**config.mk**
```make
export PLATFORM = ihp-sg13g2
export DESIGN_NAME = fu_out_buffer
export DESIGN_NICKNAME = d
export VERILOG_FILES = /design/src/rtl/sys_defs.sv /design/src/rtl/fu_out_buffer_wrap_ptr.sv /design/src/rtl/fu_out_buffer.sv
export SDC_FILE = /design/constraint.sdc
export NUM_CORES = 1
export LEC_CHECK = 0
export BUFFER_PORTS_ARGS = -buffer_cell sg13g2_buf_2
export CAP_MARGIN = 10
export CORE_ASPECT_RATIO = 0.5
export CORE_MARGIN = 30
export CORE_UTILIZATION = 40
export CTS_CLUSTER_DIAMETER = 150
export DETAILED_ROUTE_END_ITERATION = 10
export GPL_TIMING_DRIVEN = 0
export SLEW_MARGIN = 5
export SYNTH_ARGS = -nofsm -noshare
export SYNTH_HDL_FRONTEND = slang
export SYNTH_SLANG_ARGS = --single-unit
```
**constraint.sdc**
```tcl
create_clock -name clock -period 1.2 [get_ports clock]
set_clock_uncertainty 0.1 [all_clocks]
set_input_delay 0.18 -clock clock [delete_from_list [all_inputs] [get_ports clock]]
set_output_delay 0.18 -clock clock [all_outputs]
set_load 0.05 [all_outputs]
```
**src/rtl/sys_defs.sv**
```systemverilog
// Shared FU/selector definitions.
// Result packet layout and FU slot map.
package sys_defs;

  localparam int FU_SIZE     = 8;
  localparam int FU_CAT      = 4;
  localparam int ALU_OFFSET  = 0;
  localparam int LS_OFFSET   = 3;
  localparam int MULT_OFFSET = 5;
  localparam int BEQ_OFFSET  = 7;
  localparam int FU_NUM_W    = $clog2(FU_SIZE) + 1;

  typedef struct packed {
    logic        valid;
    logic [5:0]  dest_prf;
    logic [4:0]  rob_idx;
    logic        take_branch;
    logic [31:0] result;
  } FU_RS_PACKET;

  // Copy of a packet with its valid bit replaced.
  function automatic FU_RS_PACKET pkt_with_valid(
    input FU_RS_PACKET p,
    input logic        v
  );
    FU_RS_PACKET r;
    r       = p;
    r.valid = v;
    return r;
  endfunction

endpackage

```
**src/rtl/fu_out_buffer_wrap_ptr.sv**
```systemverilog
// Ring pointer: increment with wrap at DEPTH-1.
// Synchronous clear shares priority with reset.
module wrap_ptr #(
  parameter int DEPTH = 2,
  localparam int PW = (DEPTH > 1) ? $clog2(DEPTH) : 1
) (
  input  logic          clock,
  input  logic          reset,
  input  logic          clear,
  input  logic          inc,
  output logic [PW-1:0] ptr
);

  localparam logic [PW-1:0] LAST = PW'(DEPTH - 1);

  // Advance on inc, wrapping by explicit compare.
  always_ff @(posedge clock) begin
    if (reset || clear) begin
      ptr <= '0;
    end else if (inc) begin
      ptr <= (ptr == LAST) ? '0 : ptr + PW'(1);
    end
  end

endmodule

```
**src/rtl/fu_out_buffer.sv**
```systemverilog
// Per-FU in-order result queue feeding the result selector.
// Optional same-cycle bypass: FU_OUT_BYPASS_EN.
module fu_out_buffer
  import sys_defs::*;
#(
  parameter int DEPTH  = 2,
  parameter int FU_IDX = 0,
  localparam int CW = $clog2(DEPTH + 1),
  localparam int PW = (DEPTH > 1) ? $clog2(DEPTH) : 1
) (
  input  logic                      clock,
  input  logic                      reset,
  input  logic                      in_valid,
  input  FU_RS_PACKET               in_packet,
  output logic                      in_ready,
  input  logic [$clog2(FU_SIZE):0]  fu_num,
  input  logic                      grant_valid,
  input  logic                      squash,
  output FU_RS_PACKET               fu_rs,
  output logic [CW-1:0]             count
);

  localparam logic [CW-1:0] FULL = CW'(DEPTH);
  localparam logic [$clog2(FU_SIZE):0] IDX =
    ($clog2(FU_SIZE) + 1)'(FU_IDX);

  FU_RS_PACKET   mem [DEPTH];
  logic [PW-1:0] head;
  logic [PW-1:0] tail;
  logic          empty;
  logic          hit;
  logic          bypass;
  logic          push;
  logic          pop;

  assign empty    = (count == '0);
  assign in_ready = (count != FULL);
  assign hit      = grant_valid && (fu_num == IDX);

`ifdef FU_OUT_BYPASS_EN
  assign bypass = empty && in_valid && !squash && !reset;
`else
  assign bypass = 1'b0;
`endif

  assign push = in_valid && in_ready && !squash && !(bypass && hit);
  assign pop  = hit && !empty && !squash;

  wrap_ptr #(.DEPTH(DEPTH)) u_head (
    .clock (clock),
    .reset (reset),
    .clear (squash),
    .inc   (pop),
    .ptr   (head)
  );

  wrap_ptr #(.DEPTH(DEPTH)) u_tail (
    .clock (clock),
    .reset (reset),
    .clear (squash),
    .inc   (push),
    .ptr   (tail)
  );

  // Occupancy tracks push/pop; squash empties the ring.
  always_ff @(posedge clock) begin
    if (reset || squash) begin
      count <= '0;
    end else if (push && !pop) begin
      count <= count + CW'(1);
    end else if (pop && !push) begin
      count <= count - CW'(1);
    end
  end

  // Result storage; reset clears every entry.
  always_ff @(posedge clock) begin
    if (reset) begin
      for (int i = 0; i < DEPTH; i++) begin
        mem[i] <= '0;
      end
    end else if (push) begin
      mem[tail] <= in_packet;
    end
  end

  // Head entry, or the incoming result when bypassing.
  always_comb begin
    fu_rs = pkt_with_valid(mem[head], !empty);
    if (bypass) begin
      fu_rs = pkt_with_valid(in_packet, 1'b1);
    end
  end

endmodule
```
# Yosys cells after proc, flatten, opt, wreduce, memory -nomap -nowiden
# Memory sizes are Yosys's and may differ from the RTL's. A register that Yosys moved wholly into a read port is not among the register bits.
# Index checks and enable logic that the tools add are counted.
[totals]
register_bits = 4
latch_bits = 0
mem_bits_rw = 90
mem_bits_ro = 0
inputBits = 54
output_inout_bits = 48
wordCells = 39
n_memories = 1
[memory_table]
columns = ["memory", "depth", "width", "rd", "rd_ports_with_merged_regs", "wr", "line", "source"]
rows = [
  ["mem", 2, 45, 1, 1, 2, "fu_out_buffer.sv:27", "FU_RS_PACKET mem [DEPTH];"],
]
[op_classes]
add_sub_neg = 4
multipliers = 0
n_div = 0
magnitude_cmp = 0
eq_ne = 1
n_shift = 0
muxes = 14
bitwise = 0
n_reduce_logical = 16
[ops]
columns = ["cell", "n"]
rows = [
  ["2-to-1 mux 45 bit", 1],
  ["OR reduction 45 bit", 1],
  ["2-to-1 mux 1 bit", 11],
  ["logical AND 1 bit", 7],
  ["logical NOT 1 bit", 4],
  ["logical NOT 4 bit", 1],
  ["2-to-1 mux 2 bit", 2],
  ["adder 1 bit, second input constant", 2],
  ["adder 2 x 1 -> 2 bit, second input constant", 1],
  ["logical NOT 2 bit", 1],
  ["!= test 2 bit, second input constant", 1],
  ["nonzero test 2 bit", 1],
  ["subtractor 2 x 1 -> 2 bit, second input constant", 1],
  ["logical OR 1 bit", 1],
]

# Longest topological paths before layout
[depth]
depth_word = 8
depth_mapped = 8
ltp_nobuf = 4

# Modules after synthesis
# Synthesis repeated with hierarchy kept, for this count alone.
[hier_totals]
hier_cells = 470
area_unflattened_um2 = 8651.1
[modules_own_cells]
columns = ["module", "instances", "cells_per_inst", "area_each_um2"]
rows = [
  ["fu_out_buffer", 1, 462, 8476.9],
  ["wrap_ptr", 2, 4, 87.1],
]

# Worst setup path after synthesis
# OpenSTA, ideal clock, no wires.
[synth_timing]
kind = "flip-flop to flip-flop"
start = "reg count[0]"
end = "reg count[1]"
setup_ns = 0.123
t_arrival_ns = 1.093
t_required_ns = 0.977
slack_ns = -0.116
path_stages_with_launch = 5
path_buffers = 0
path_cell_list = "dfrbpq_1 -> or2_1 -> nand4_1 -> a21o_1 -> a21oi_1"
[synth_rtl]
columns = ["element", "line", "source"]
rows = [
  ["start: declaration", "fu_out_buffer.sv:20", "output logic [CW-1:0] count"],
  ["start signal: assignment", "fu_out_buffer.sv:70", "count <= count + CW'(1);"],
  ["start signal: assignment", "fu_out_buffer.sv:72", "count <= count - CW'(1);"],
]

==> results.cfg <==
[run_status]
status = finished, violations left
violations = fanout limit, setup timing

[pwr]
p_sw_mw = 1.43
ir_drop_v = 0.0155
clkPwrFrac = 0.376
power_density_mw_per_mm2 = 604
switching_share = 0.173
seq_power_share = 0.525
comb_power_share = 0.098
p_int_mw = 6.84
leakage_nw = 549

[hold_path]
hp-class = in2reg

[die]
fp.dieW_um = 263
dieArea_mm2 = 0.0425
ioPinCount = 102
rows = 26
core_mm2 = 0.0199
start_util = 0.415
taps = 0
die_h_um = 162

[synthesis]
synth_area_mm2 = 0.00826
ys.flop_type = dfrbpq_1
synth_seq_cells = 93
synth.top_cell.area_share = 0.552
syn_inst = 512
yosys-top-cells-area = dfrbpq_1, o21ai_1, nand2_1, nand2b_1, buf_8
synth_common_cells = nand2_1, o21ai_1, dfrbpq_1
yosys.area.top_type = dfrbpq_1
yosys.cell_types.count = 22
synth_area_per_cell_um2 = 16.1
ys_warn_count = 1
yosysSeqAreaShare = 0.552

[finish]
design_area_mm2 = 0.0137
diodes = 0
layout-drive-gt1-share = 0.274
fin_nets = 884
syn_to_final_growth_pct = 65.7
finalNonFillerCells = 842

[sta]
rsz0062_at_grt = yes
drv_fanout = 1
layout_setup_ws_ns = -0.272
hold_ws_ns = 0.0468
relSlewSlack = 0.897
worst_slew_pin_slew_ns = 0.259
hold_viol_final = 0
setup_violations = 60
min_period_ns = 1.47
maxSlewViolCount = 0
max_freq_ghz = 0.679
period_share = 1.23

[detailed_routing]
drt-pass1-iter-count = 4
num_vias = 4283
vias_per_cell = 5.09
drc_errors = 0
wl_um = 21700
ant_nets = 0
wl_per_cell_um = 25.8
drt_iter0_drc = 242

[setup_path]
critPathLaunchType = flip-flop
path_cells = buf_8 -> buf_16 -> buf_2 -> buf_8 -> o21ai_1 -> buf_4
cp.arrival_ns = 1.19
critPathMaxStageDelay_ns = 0.21
cp_top_family = buffers and inverters
critPathCaptureType = primary output
slowest_stage = dfrbpq_2
worstPathRequired_ns = 0.92
cpMostUsedCell = buf_8
path_buf_inv = 5
worst-setup-path-type = reg2out
cp_max_fo = 8

[clock_network]
worstSkewPairLatency_ns = 0.30
root_buffer = buf_8
h-tree-depth = 4
tritoncts = built
clk_pin_slew_ns = 0.03
clockBufferDepth = 2
cts.sinks = 93
numCtsBuffers = 17

[place]
dp.cells = 734
io_buffers = 99
place_area_mm2 = 0.0101
hpwl_um = 15100
gp_congestion = 0.520

[global_routing]
grt_max_degree = 17
grt-ovfl-total = 0
grt_pass1_wl_um = 30600
grt_usage = 0.0637
antenna_found_initial = 0
grt_pass1_vias = 4360

[flow_run]
drv_cap = 0
[stage by stage]
step / worst slack (ns) / setup TNS [ns] / utilization / total power [mW]
after CTS: -0.260 / -8.32 / 0.636 / 8.20
after detailed placement: -0.768 / -45.61 / 0.505 / 4.93
after floorplan: 0.0280 / 0 / - / 4.72
final: -0.272 / -8.09 / 0.687 / 8.27
after global routing: -0.313 / -13.37 / 0.687 / 8.49
after global placement: -0.0820 / -0.421 / 0.494 / 4.91
[worst paths after layout]
| check | startpoint | end | slack, ns | cells after the start |
|---|---|---|---|---|
| max reg2reg | count[1] | mem[1][38] | -0.02 | 9 |
| max | flip-flop | fu_rs[16] | -0.27 | 6 |
| min | in_valid | count[1] | 0.05 | 3 |
| min reg2reg | mem[1][20] | mem[1][20] | 0.20 | 2 |
[cells in the final DEF (no fill, tap or decap), types with 29 or more instances in the layout]
master,instances
o21ai_1,133
nand2_1,104
tiehi,93
dfrbpq_1,89
buf_2,65
inv_1,50
buf_16,48
buf_4,45
nand2b_1,45
dlygate4sd3_1,45
buf_8,34
buf_1,34
nand2_2,29
[area by class of cell]
class | count | area, um^2
repair buffers | 210 | 3530
multi-input cells | 334 | 2950
flip-flops and latches | 93 | 4560
clock inverters | 3 | 16.3
tie cells | 93 | 675
plain buffers | 33 | 840
clock buffers | 28 | 829
fillers | 858 | 6230
inverters | 48 | 274
[state kept, by name, summed over array words and instances, names as in the netlist, named ones only]
register	cells
mem	88
u_head.ptr	1
u_tail.ptr	1
count	2
[per-layer routing]
metal / vias up / GRT usage / routed length, um
Metal3: 87 / 0.0957 / 8550
Metal5: - / 0 / 0
Metal1: 2267 / - / -
Metal2: 1929 / 0.167 / 12600
Metal4: 0 / 0 / 520
[tightest hold or removal path: cells and delay by family]
| kind | cells | cell delay [ns] |
|---|---|---|
| AOI/OAI and AO/OA | 2 | 0.15 |
| buffers and inverters | 1 | 0.07 |
[what timing repair did]
item                                    4_1_cts  5_1_grt
hold buffers                                 45        0
setup buffers                                21       16
pin swaps                                    11       56
endpoints found under the setup margin      121      119
hold endpoints to repair                     88        0
resized for setup                           143       95
[power by group through the flow]
| stage | registers [mW] | clock network [mW] | logic [mW] |
|---|---|---|---|
| floorplan | 4.38 | 0 | 0.343 |
| global placement | 4.38 | 0 | 0.527 |
| detailed placement | 4.38 | 0 | 0.544 |
| CTS | 4.34 | 3.15 | 0.705 |
| global route | 4.35 | 3.27 | 0.869 |
| finish | 4.34 | 3.11 | 0.814 |
[logic make-up after synthesis]
| family | after synthesis | synth area share |
|---|---|---|
| other | 1 | 0.000879 |
| AND/OR/NAND/NOR | 194 | 0.186 |
| XOR/XNOR | 3 | 0.00527 |
| AO/OA/AOI/OAI | 136 | 0.150 |
| multiplexers | 1 | 0.00220 |
| flip-flops | 93 | 0.552 |
| buffers and inverters | 84 | 0.104 |
Note: power is estimated with default switching activity, not from simulation.
